### config.mk
export PLATFORM = ihp-sg13g2
export DESIGN_NAME = slow_clk_tracker
export DESIGN_NICKNAME = d
export VERILOG_FILES = /design/src/rtl/clk_track_pkg.sv /design/src/rtl/level_sync.sv /design/src/rtl/slow_clk_tracker.sv
export SDC_FILE = /design/constraint.sdc
export NUM_CORES = 1
export LEC_CHECK = 0
export BUFFER_PORTS_ARGS = -buffer_cell sg13g2_buf_2
export CAP_MARGIN = 15
export CORE_UTILIZATION = 61
export CTS_CLUSTER_DIAMETER = 120
export DETAILED_ROUTE_END_ITERATION = 8
export PLACE_DENSITY_LB_ADDON = 0.12
export SLEW_MARGIN = 5
export SYNTH_ARGS = -nofsm -noshare
export SYNTH_HDL_FRONTEND = slang
export SYNTH_SLANG_ARGS = --single-unit
### constraint.sdc
create_clock -name clk -period 3.1 [get_ports clk]
set_input_delay 0.31 -clock clk [delete_from_list [all_inputs] [get_ports clk]]
set_output_delay 0.31 -clock clk [all_outputs]
set_load 0.01 [all_outputs]
### src/rtl/clk_track_pkg.sv
// Shared types and default constants for the slow-clock tracking blocks.
package clk_track_pkg;

  typedef enum logic [1:0] {
    ST_IDLE    = 2'd0,
    ST_MEASURE = 2'd1,
    ST_LOCKED  = 2'd2
  } state_e;

  localparam int DEF_CNT_WIDTH = 27;
  localparam int DEF_TIMEOUT   = 100_000_000;

endpackage

### src/rtl/level_sync.sv
// Brings an asynchronous level into the clk domain and emits registered
// rise/fall pulses plus the combinational edge strobe they are built from.
module level_sync #(
  parameter int SYNC_STAGES = 2,
  parameter bit INIT_LEVEL  = 1'b1
) (
  input  logic clk,
  input  logic rst,
  input  logic level_i,
  output logic edge_o,
  output logic rise_o,
  output logic fall_o
);

  logic [SYNC_STAGES-1:0] sync_q;
  logic [SYNC_STAGES-1:0] sync_d;
  logic                   hist_q;
  logic                   rise_q;
  logic                   fall_q;
  logic                   sync_last;

  assign sync_last = sync_q[SYNC_STAGES-1];
  assign sync_d    = {sync_q[SYNC_STAGES-2:0], level_i};
  assign edge_o    = sync_last ^ hist_q;
  assign rise_o    = rise_q;
  assign fall_o    = fall_q;

  // Synchronizer chain, history flop and registered edge pulses.
  always_ff @(posedge clk) begin
    if (rst) begin
      sync_q <= {SYNC_STAGES{INIT_LEVEL}};
      hist_q <= INIT_LEVEL;
      rise_q <= 1'b0;
      fall_q <= 1'b0;
    end else begin
      sync_q <= sync_d;
      hist_q <= sync_last;
      rise_q <= sync_last & ~hist_q;
      fall_q <= ~sync_last & hist_q;
    end
  end

endmodule

### src/rtl/slow_clk_tracker.sv
// Tracks an external divided clock: edge ticks, half-period measurement,
// lock detection and edge-loss timeout, all in the fast clk domain.
module slow_clk_tracker
  import clk_track_pkg::*;
#(
  parameter int SYNC_STAGES = 2,
  parameter bit INIT_LEVEL  = 1'b1,
  parameter int CNT_WIDTH   = DEF_CNT_WIDTH,
  parameter int TIMEOUT     = DEF_TIMEOUT,
  parameter int TOLERANCE   = 2,
  parameter int LOCK_COUNT  = 4
) (
  input  logic                 clk,
  input  logic                 rst,
  input  logic                 slow_clk,
  output logic                 rise_tick,
  output logic                 fall_tick,
  output logic [CNT_WIDTH-1:0] half_period,
  output logic                 locked,
  output logic                 timeout
);

  localparam int                   MW        = $clog2(LOCK_COUNT + 1);
  localparam logic [CNT_WIDTH-1:0] TIMEOUT_C = CNT_WIDTH'(TIMEOUT);
  localparam logic [CNT_WIDTH-1:0] TOL_C     = CNT_WIDTH'(TOLERANCE);
  localparam logic [CNT_WIDTH-1:0] CNT_ONE   = CNT_WIDTH'(1);
  localparam logic [MW-1:0]        LOCK_C    = MW'(LOCK_COUNT);
  localparam logic [MW-1:0]        MATCH_ONE = MW'(1);

  // Magnitude of the difference without wrap-around.
  function automatic logic [CNT_WIDTH-1:0] abs_diff(input logic [CNT_WIDTH-1:0] a,
                                                    input logic [CNT_WIDTH-1:0] b);
    if (a >= b) begin
      return a - b;
    end else begin
      return b - a;
    end
  endfunction

  logic                 edge_det;
  logic                 in_tol;
  logic [MW-1:0]        match_inc;
  state_e               state_q,   state_d;
  logic [CNT_WIDTH-1:0] counter_q, counter_d;
  logic [CNT_WIDTH-1:0] prev_q,    prev_d;
  logic [CNT_WIDTH-1:0] half_q,    half_d;
  logic [MW-1:0]        match_q,   match_d;
  logic                 locked_q,  locked_d;
  logic                 timeout_q, timeout_d;

  level_sync #(
    .SYNC_STAGES (SYNC_STAGES),
    .INIT_LEVEL  (INIT_LEVEL)
  ) u_level_sync (
    .clk     (clk),
    .rst     (rst),
    .level_i (slow_clk),
    .edge_o  (edge_det),
    .rise_o  (rise_tick),
    .fall_o  (fall_tick)
  );

  // A zero reference means no previous interval is available for comparison.
  assign in_tol    = (prev_q != '0) && (abs_diff(counter_q, prev_q) <= TOL_C);
  assign match_inc = match_q + MATCH_ONE;

  // Interval counter and tracking FSM next-state logic.
  always_comb begin
    state_d   = state_q;
    counter_d = counter_q;
    prev_d    = prev_q;
    half_d    = half_q;
    match_d   = match_q;
    locked_d  = locked_q;
    timeout_d = 1'b0;

    if (edge_det) begin
      counter_d = CNT_ONE;
    end else if (counter_q != TIMEOUT_C) begin
      counter_d = counter_q + CNT_ONE;
    end else begin
      counter_d = counter_q;
    end

    case (state_q)
      ST_IDLE: begin
        if (edge_det) begin
          state_d = ST_MEASURE;
          match_d = '0;
          prev_d  = '0;
        end else begin
          state_d = ST_IDLE;
        end
      end
      ST_MEASURE: begin
        if (edge_det) begin
          half_d = counter_q;
          prev_d = counter_q;
          if (in_tol) begin
            match_d = match_inc;
            if (match_inc == LOCK_C) begin
              state_d  = ST_LOCKED;
              locked_d = 1'b1;
            end else begin
              state_d = ST_MEASURE;
            end
          end else begin
            match_d = '0;
          end
        end else if (counter_q == TIMEOUT_C) begin
          state_d   = ST_IDLE;
          locked_d  = 1'b0;
          timeout_d = 1'b1;
        end else begin
          state_d = ST_MEASURE;
        end
      end
      ST_LOCKED: begin
        if (edge_det) begin
          half_d = counter_q;
          prev_d = counter_q;
          if (!in_tol) begin
            state_d  = ST_MEASURE;
            locked_d = 1'b0;
            match_d  = '0;
          end else begin
            state_d = ST_LOCKED;
          end
        end else if (counter_q == TIMEOUT_C) begin
          state_d   = ST_IDLE;
          locked_d  = 1'b0;
          timeout_d = 1'b1;
        end else begin
          state_d = ST_LOCKED;
        end
      end
      default: begin
        state_d  = ST_IDLE;
        locked_d = 1'b0;
        match_d  = '0;
        prev_d   = '0;
      end
    endcase
  end

  // State and output registers.
  always_ff @(posedge clk) begin
    if (rst) begin
      state_q   <= ST_IDLE;
      counter_q <= CNT_ONE;
      prev_q    <= '0;
      half_q    <= '0;
      match_q   <= '0;
      locked_q  <= 1'b0;
      timeout_q <= 1'b0;
    end else begin
      state_q   <= state_d;
      counter_q <= counter_d;
      prev_q    <= prev_d;
      half_q    <= half_d;
      match_q   <= match_d;
      locked_q  <= locked_d;
      timeout_q <= timeout_d;
    end
  end

  assign half_period = half_q;
  assign locked      = locked_q;
  assign timeout     = timeout_q;

endmodule

==> impl_metrics.tcl, run 1 <==
set metrics [dict create \
    wl_per_cell_um 27.9 \
    rsz0062_at_grt "false" \
    slew_headroom 0.807 \
    coreArea_sq_um 23400 \
    ctsRootBufferMaster "buf_8" \
    clock_sinks 93 \
    drc_errors 0 \
    antenna_found_initial 0 \
    taps 0 \
    die_w_um 191 \
    first_global_vias 8430 \
    tightest_slew_ns 0.483 \
    violations "fanout limit" \
    diodes 0 \
    insertion_delay_ns 0.30 \
    vias 8747 \
    drv_fanout 1 \
    nets 1295 \
    syn_to_final_growth_pct 10.2 \
    grt_start_max_net_pins 17 \
    htreeDepth 4 \
    period_share 0.950 \
    critPathRequiredTime_ns 3.26 \
    drtPass1Iterations 5 \
    fin_crit_ns 2.95 \
    die_area_sq_um 36300 \
    seq_area_frac_synth 0.309 \
    avgSynthCellArea_sq_um 12.9 \
    start_util 0.629 \
    fin_skew_ns 0.00926 \
    ys_warn_count 1 \
    tns_ns 0 \
    cts_hold_buffers 0 \
    cp.arrival_ns 3.11 \
    synth.distinct_cells 38 \
    ios 34 \
    n_fill_cell 1237 \
    ys_ff_latch 93 \
    ant_nets 0 \
    numCtsBuffers 17 \
    cts_tree "done" \
    grt.total_usage 0.133 \
    finalSetupViolCount 0 \
    status "finished, violations left" \
    dpl.hpwl_um 29300 \
    port_buffers 33 \
    clk_pin_slew_worst_paths_ns 0.03 \
    clock_path_buffers 2 \
    critPathCaptureType "flip-flop" \
    grt_pass1_wl_um 55900 \
    netlist_instances 1142 \
    fp.dieH_um 191 \
    dp_slack_ns 0.0664 \
    vias_per_cell 6.76 \
    fin_ws_ns 0.154 \
    leakage_nw 520 \
    netlist_area_sq_um 14800 \
    path_max_fanout 8 \
    hold_violations 0 \
    worstSetupPathType "reg -> reg" \
    drive_gt1_frac 0.0510 \
    drt_wl_total_um 36100 \
    crit_path_start_kind "flip-flop" \
    rows 40 \
    maxCapViolCount 0 \
    slew_violations 0 \
    drt-initial-drc-count 776 \
    clock.fmax_mhz 339 \
    gp_congestion 0.566 \
    hold_class "in -> reg" \
    powerDensity_nw_per_um2 193 \
    ir_worst_vdd_mv 14.3 \
    grt-ovfl-total 0 \
]
==> state kept, by name, summed over array words and instances (netlist names) <==
name and count:
locked 1, u_level_sync.sync_q 2, u_level_sync.hist_q 1, timeout 1, match_q 3, state_q 2
counter_q 27, half_period 27, u_level_sync.rise_o 1, prev_q 27, u_level_sync.fall_o 1
==> placed cells by master (no fill, tap or decap), types with 2 or more instances in the layout <==
cell type	netlist	routed
a21o_1	26	26
a21oi_1	123	123
a21oi_2	3	3
a221oi_1	41	41
a22oi_1	11	11
and2_1	19	18
and3_1	5	5
and4_1	9	9
buf_1	50	108
buf_16	1	16
buf_2	38	35
dfrbpq_1	93	93
inv_1	32	35
mux2_1	11	11
nand2_1	150	150
nand2b_1	49	49
nand3_1	45	45
nand3b_1	9	9
nand4_1	27	27
nor2_1	97	97
nor2b_1	41	41
nor2b_2	4	4
nor3_1	28	28
nor4_1	25	25
nor4_2	2	2
o21ai_1	81	81
or2_1	17	17
or3_1	7	7
or4_1	9	9
tiehi	1	93
xnor2_1	40	40
xor2_1	29	29
==> kinds of logic after synthesis <==
family	after synthesis	share of synthesized area
mux	11	0.0135
flops	93	0.309
xor+xnor	69	0.0679
buf+inv	136	0.0819
compound gates	285	0.199
simple gates	547	0.328
other cells	1	0.000492
==> routing by layer <==
metal	routed length, um	GRT usage	up-vias
Metal5	269	0.00126	-
Metal3	16500	0.219	476
Metal4	2890	0.00750	29
Metal2	16400	0.313	4005
Metal1	-	-	4237
==> power breakdown <==
part | total, mW | switching [mW] | internal (mW)
logic | 0.369 | 0.233 | 0.136
registers | 1.64 | 0.00664 | 1.63
clock network | 1.14 | 0.362 | 0.775
total | 3.14 | 0.601 | 2.54
==> worst paths after layout <==
| path | end | cells past startpoint | startpoint | slack [ns] |
|---|---|---|---|---|
| worst min-delay path | u_level_sync.sync_q[0]$_SDFF_PP1_ | 2 | slow_clk | 0.19 |
| worst max-delay path | match_q[0]$_SDFFE_PP0P_ | 16 | prev_q[12]$_SDFFE_PP0P_ | 0.15 |
| worst min register to register | u_level_sync.sync_q[1]$_SDFF_PP1_ | 1 | u_level_sync.sync_q[0]$_SDFF_PP1_ | 0.28 |
| worst max register to register | match_q[0]$_SDFFE_PP0P_ | 16 | prev_q[12]$_SDFFE_PP0P_ | 0.15 |
==> cells in the mapped netlist, drive strengths merged <==
cell	number	area (sq um)
a21o	26	330
a21oi	126	1160
a221oi	41	595
a22oi	11	119
and2	19	172
and3	5	63.5
and4	9	131
buf	104	1030
dfrbpq	93	4560
inv	32	174
mux2	11	200
nand2	151	1100
nand2b	50	459
nand3	45	408
nand3b	9	114
nand4	27	294
nor2	98	715
nor2b	45	423
nor3	29	270
nor4	27	316
o21ai	81	735
or2	17	154
or3	7	88.9
or4	9	131
tiehi	1	7.26
xnor2	40	581
xor2	29	421
==> stage by stage <==
stage	util	instances	total power [mW]	area, sq um	hold WS [ns]
after floorplan	-	1234	1.92	15400	0.266
final	0.693	1293	3.14	16300	0.188
after global routing	0.693	1293	3.23	16300	0.153
after global placement	0.657	1263	2.00	15400	0.269
after detailed placement	0.657	1263	2.00	15400	0.271
after CTS	0.690	1283	3.14	16200	0.169
==> area by class of cell <==
| class | instances | area [sq um] | area share |
|---|---|---|---|
| timing repair buffer | 143 | 1100 | 0.0678 |
| clock buffer | 17 | 749 | 0.0461 |
| multi-input combinational | 912 | 8980 | 0.553 |
| tie | 93 | 675 | 0.0415 |
| inverter | 32 | 174 | 0.0107 |
| sequential | 93 | 4560 | 0.280 |
| clock inverter | 3 | 16.3 | 0.00100 |
==> worst max-delay path, stage by stage (launching register included) <==
cell	delay, ns
dfrbpq_1	0.27
xor2_1	0.15
buf_1	0.19
nor3_1	0.25
nand3_1	0.16
a21oi_2	0.13
nand2_2	0.11
a21oi_1	0.18
buf_1	0.17
nand3_1	0.10
a221oi_1	0.16
nand4_1	0.20
nor4_2	0.16
buf_2	0.13
nand4_1	0.18
or2_1	0.15
a221oi_1	0.12
==> repair_timing <==
item,in CTS,in global routing
gates resized for setup,0,1
setup buffers,0,10
endpoints found under the setup margin,0,5
Power figures use the tool's default switching activity.
==> inputs of run 2 (changes only) <==
==> constraint.sdc (replaced) <==
create_clock -name clk -period 2.8 [get_ports clk]
set_input_delay 0.28 -clock clk [delete_from_list [all_inputs] [get_ports clk]]
set_output_delay 0.28 -clock clk [all_outputs]
set_load 0.01 [all_outputs]
==> run 2 against run 1 <==
Compared with the run above: the flow still finishes with violations (fanout limit); final area is 5.9% higher; sequential share of layout area down 1.3 points; total power up 13%; final cell count is 7.2% higher; core utilization is 4.1 points higher; global-route usage rose by 0.21 points.
==> impl_metrics.tcl, run 2 (synthesis gave the netlist of run 1 again) <==
set metrics [dict create \
    status "finished, violations left" \
    violations "fanout limit" \
    powerDensity_nw_per_um2 206 \
    die_area_sq_um 36300 \
    vias 9310 \
    critPathRequiredTime_ns 2.96 \
    fin_skew_ns 0.0177 \
    final_common_cell "buf_1" \
    cts_hold_buffers 0 \
    coreArea_sq_um 23400 \
    clock_path_buffers 2 \
    hold_class "in -> reg" \
    ir_worst_vdd_mv 7.20 \
    ios 34 \
    period_share 0.987 \
    placedCellCount 1313 \
    rr_endpoint "match_q[1]$_SDFFE_PP0P_" \
    maxCapViolCount 0 \
    rows 40 \
    worstSetupPathType "reg -> reg" \
    nets 1388 \
    critPathLaunch "prev_q[12]$_SDFFE_PP0P_" \
    start_util 0.629 \
    taps 0 \
    grt_pass1_wl_um 56900 \
    drc_errors 0 \
    rr_worst_depth 17 \
    numCtsBuffers 17 \
    cts_tree "done" \
    vias_per_cell 6.72 \
    leakage_nw 482 \
    grt_start_max_net_pins 17 \
    endpoint "match_q[1]$_SDFFE_PP0P_" \
    htreeDepth 4 \
    path_max_fanout 8 \
    drtPass1Iterations 5 \
    drt_wl_total_um 37500 \
    critPathCaptureType "flip-flop" \
    final_cell_mix "buf_1, nand2_1, a21oi_1, nor2_1, tiehi" \
    first_global_vias 8812 \
    die_w_um 191 \
    drive_gt1_frac 0.106 \
    reg2reg_slack_ns 0.04 \
    fp.dieH_um 191 \
    grt-ovfl-total 0 \
    dpl.hpwl_um 29700 \
    n_fill_cell 1157 \
    clk_pin_slew_worst_paths_ns 0.03 \
    grt.total_usage 0.135 \
    clock_sinks 93 \
    fin_crit_ns 2.76 \
    syn_to_final_growth_pct 16.7 \
    finalSetupViolCount 0 \
    antenna_found_initial 0 \
    insertion_delay_ns 0.30 \
    wl_metal2_um 16800 \
    tightest_slew_ns 0.438 \
    cp.arrival_ns 2.92 \
    wl_metal4_um 3430 \
    drv_fanout 1 \
    power_mw 3.54 \
    slew_headroom 0.825 \
    route.metal3.wl_um 16800 \
    diodes 0 \
    clock.fmax_mhz 362 \
    drt-initial-drc-count 819 \
    slew_violations 0 \
    crit_path_start_kind "flip-flop" \
    hold_violations 0 \
    final_cells 1386 \
    ant_nets 0 \
    port_buffers 33 \
    holdWs_ns 0.129 \
    gp_congestion 0.585 \
    r2r_start "prev_q[12]$_SDFFE_PP0P_" \
    ctsRootBufferMaster "buf_8" \
    wl_per_cell_um 27.1 \
]
==> run 2: cell count changes in the layout (fill, tap and decap cells not counted), sizes merged <==
cell  change
buf      +93
==> run 2: metrics by stage <==
step | util | instance area (sq um) | TNS (ns) | setup slack [ns]
2_1_floorplan | - | 15400 | 0 | 0.328
3_3_place_gp | 0.673 | 15800 | -0.0602 | -0.0298
3_5_place_dp | 0.673 | 15800 | -0.215 | -0.0810
4_1_cts | 0.707 | 16600 | 0 | 0.00194
5_1_grt | 0.734 | 17200 | -0.0858 | -0.0456
6_report | 0.734 | 17200 | 0 | 0.0372
==> run 2: what timing repair did <==
action | in CTS | in global routing
pin swaps | 2 | 55
endpoints found under the setup margin | 5 | 6
resized for setup | 1 | 74
setup buffers | 2 | 51
==> run 2: worst max-delay path, cell delays in order (launching register included) <==
cell,delay (ns)
dfrbpq_2,0.23
xor2_1,0.26
nor2_2,0.08
o21ai_1,0.19
a21o_1,0.16
o21ai_1,0.07
o21ai_1,0.15
buf_2,0.15
buf_8,0.09
nand2_1,0.08
a221oi_1,0.21
nand4_1,0.22
nor4_2,0.16
buf_2,0.14
and2_2,0.15
buf_1,0.11
nor2_1,0.05
nor3_1,0.12
==> run 2: power breakdown <==
part	internal (mW)	total, mW	switching, mW
logic	0.176	0.447	0.271
clock network	0.858	1.28	0.418
registers	1.81	1.82	0.00849
==> run 2: worst min path at each step <==
stage                                           start                           endpoint  slack [ns]  depth (start not counted)
global placement    u_level_sync.sync_q[0]$_SDFF_PP1_  u_level_sync.sync_q[1]$_SDFF_PP1_        0.27                          1
detailed placement  u_level_sync.sync_q[0]$_SDFF_PP1_  u_level_sync.sync_q[1]$_SDFF_PP1_        0.28                          1
global route                                      rst       half_period[16]$_SDFFE_PP0P_        0.10                          2
finish                                            rst       half_period[16]$_SDFFE_PP0P_        0.13                          2
floorplan           u_level_sync.sync_q[0]$_SDFF_PP1_  u_level_sync.sync_q[1]$_SDFF_PP1_        0.27                          1
CTS                                               rst       half_period[16]$_SDFFE_PP0P_        0.11                          2
==> run 2: layout make-up <==
| cell class | instances | area [sq um] | share of cell area |
|---|---|---|---|
| tie cells | 93 | 675 | 0.0392 |
| repair buffers | 236 | 1880 | 0.109 |
| multi-input cells | 912 | 9110 | 0.529 |
| clock buffers | 17 | 749 | 0.0435 |
| clock inverters | 3 | 16.3 | 0.000949 |
| inverters | 32 | 174 | 0.0101 |
| flip-flops and latches | 93 | 4600 | 0.267 |
==> run 2: metal layers <==
layer   track usage  vias to the layer above  part of all wire
Metal1            -                     4430                 -
Metal5      0.00233                        -             0.013
Metal3        0.223                      621              0.45
Metal4      0.00946                       41             0.091
Metal2        0.315                     4218              0.45
==> inputs of run 3 (changes only) <==
--- a/config.mk
+++ b/config.mk
@@ -10,7 +10,8 @@
 export CORE_UTILIZATION = 61
 export CTS_CLUSTER_DIAMETER = 120
 export DETAILED_ROUTE_END_ITERATION = 8
-export PLACE_DENSITY_LB_ADDON = 0.12
+export PLACE_DENSITY = 0.9
+export SKIP_CTS_REPAIR_TIMING = 1
 export SLEW_MARGIN = 5
 export SYNTH_ARGS = -nofsm -noshare
 export SYNTH_HDL_FRONTEND = slang
==> run 3 against run 2 <==
Compared with the run above: clock skew decreased by 0.0098 ns; worst setup slack lost 0.064 ns; sequential share of layout area is 0.17 points higher; register-to-register slack got worse by 0.06 ns; largest power group unchanged; the run ends with fanout limit, setup timing unresolved; count of clock-buffer cells in the layout did not move; total power fell by 0.14%.
==> impl_metrics.tcl, run 3 (synthesis gave the netlist of run 1 again) <==
set metrics [dict create \
    ios 34 \
    die_area_sq_um 36300 \
    drtPass1Iterations 5 \
    taps 0 \
    fin_ws_ns -0.0273 \
    crit_path_start_kind "flip-flop" \
    syn_to_final_growth_pct 15.6 \
    final_common_cell "buf_1" \
    fin_util 0.728 \
    grt_pass1_wl_um 57800 \
    violations "fanout limit, setup timing" \
    clock_sinks 93 \
    reg2reg_slack_ns -0.03 \
    nets 1377 \
    postPlaceCellArea_sq_um 15600 \
    status "finished, violations left" \
    powerDensity_nw_per_um2 207 \
    wl_per_cell_um 29.2 \
    first_global_vias 8583 \
    fin_crit_ns 2.83 \
    drt-initial-drc-count 1245 \
    clock.fmax_mhz 354 \
    ir_worst_vdd_mv 5.37 \
    critPathRequiredTime_ns 2.96 \
    leakage_nw 525 \
    path_max_fanout 6 \
    ant_nets 0 \
    maxCapViolCount 0 \
    gp_congestion 0.607 \
    cp.arrival_ns 2.98 \
    drc_errors 0 \
    ctsRootBufferMaster "buf_8" \
    tightest_slew_ns 0.461 \
    final_cell_mix "buf_1, nand2_1, a21oi_1, nor2_1, tiehi" \
    finalSetupViolCount 2 \
    slew_headroom 0.816 \
    final_cells 1375 \
    critPathCaptureType "flip-flop" \
    rows 40 \
    slew_violations 0 \
    antenna_found_initial 0 \
    clk_pin_slew_worst_paths_ns 0.03 \
    fin_skew_ns 0.00790 \
    port_buffers 33 \
    insertion_delay_ns 0.30 \
    htreeDepth 4 \
    grt-ovfl-total 0 \
    worstSetupPathType "reg -> reg" \
    numCtsBuffers 17 \
    coreArea_sq_um 23400 \
    period_share 1.01 \
    hold_violations 0 \
    fin_area_sq_um 17100 \
    vias_per_cell 7.28 \
    hold_class "in -> reg" \
    placedCellCount 1285 \
    start_util 0.629 \
    drv_fanout 1 \
    grt_start_max_net_pins 17 \
    rsz0062_at_grt "true" \
    cts_tree "done" \
    fp.dieH_um 191 \
    drive_gt1_frac 0.0895 \
    diodes 0 \
    dpl.hpwl_um 29100 \
    grt.total_usage 0.136 \
    vias 10000 \
    drt_wl_total_um 40100 \
    die_w_um 191 \
    clock_path_buffers 2 \
]
[run 3: per-stage QoR]
step	setup TNS, ns	setup WS, ns	hold slack (ns)	total power, mW
2_1_floorplan	0	0.328	0.266	2.12
3_3_place_gp	0	0.00108	0.272	2.21
3_5_place_dp	-0.201	-0.0719	0.282	2.22
4_1_cts	-0.498	-0.122	0.136	3.49
5_1_grt	-0.489	-0.123	0.129	3.60
6_report	-0.0496	-0.0273	0.151	3.54
[run 3: worst max-delay path: stages, from the launching register on]
cell and delay, ns:
dfrbpq_1 0.24, nand2b_2 0.18, a21oi_1 0.19, nand2_1 0.12, a21o_1 0.16, a221oi_1 0.19, buf_1 0.14, buf_2 0.10
nor4_2 0.04, or4_1 0.21, or4_1 0.17, or4_1 0.22, nor4_2 0.12, buf_2 0.14, and2_1 0.18, nand3_1 0.13
a221oi_1 0.16
[run 3: worst paths after layout]
path / startpoint / to / cells after the start
hold reg to reg: u_level_sync.sync_q[0]$_SDFF_PP1_ / u_level_sync.sync_q[1]$_SDFF_PP1_ / 1
hold / removal: slow_clk / u_level_sync.sync_q[0]$_SDFF_PP1_ / 2
setup / recovery: counter_q[14]$_SDFFE_PP0P_ / match_q[0]$_SDFFE_PP0P_ / 16
setup reg to reg: counter_q[14]$_SDFFE_PP0P_ / match_q[0]$_SDFFE_PP0P_ / 16
[run 3: power by group]
group / total [mW] / switching (mW) / internal, mW
Combinational: 0.436 / 0.271 / 0.165
Clock: 1.28 / 0.423 / 0.858
Sequential: 1.82 / 0.0102 / 1.81
[run 3: final cells by class]
| type | count | area, sq um |
|---|---|---|
| Timing Repair Buffer | 225 | 1770 |
| Sequential cell | 93 | 4590 |
| Fill cell | 969 | 6380 |
| Multi-Input combinational cell | 912 | 9080 |
| Inverter | 32 | 176 |
| Tie cell | 93 | 675 |
| Clock buffer | 17 | 749 |
| Clock inverter | 3 | 16.3 |
[run 3: routing by layer]
layer	up-vias	wire length, um	global-route usage
Metal1	4405	-	-
Metal2	4567	17300	0.343
Metal3	961	16800	0.206
Metal4	71	5590	0.00995
Metal5	-	397	0.000678
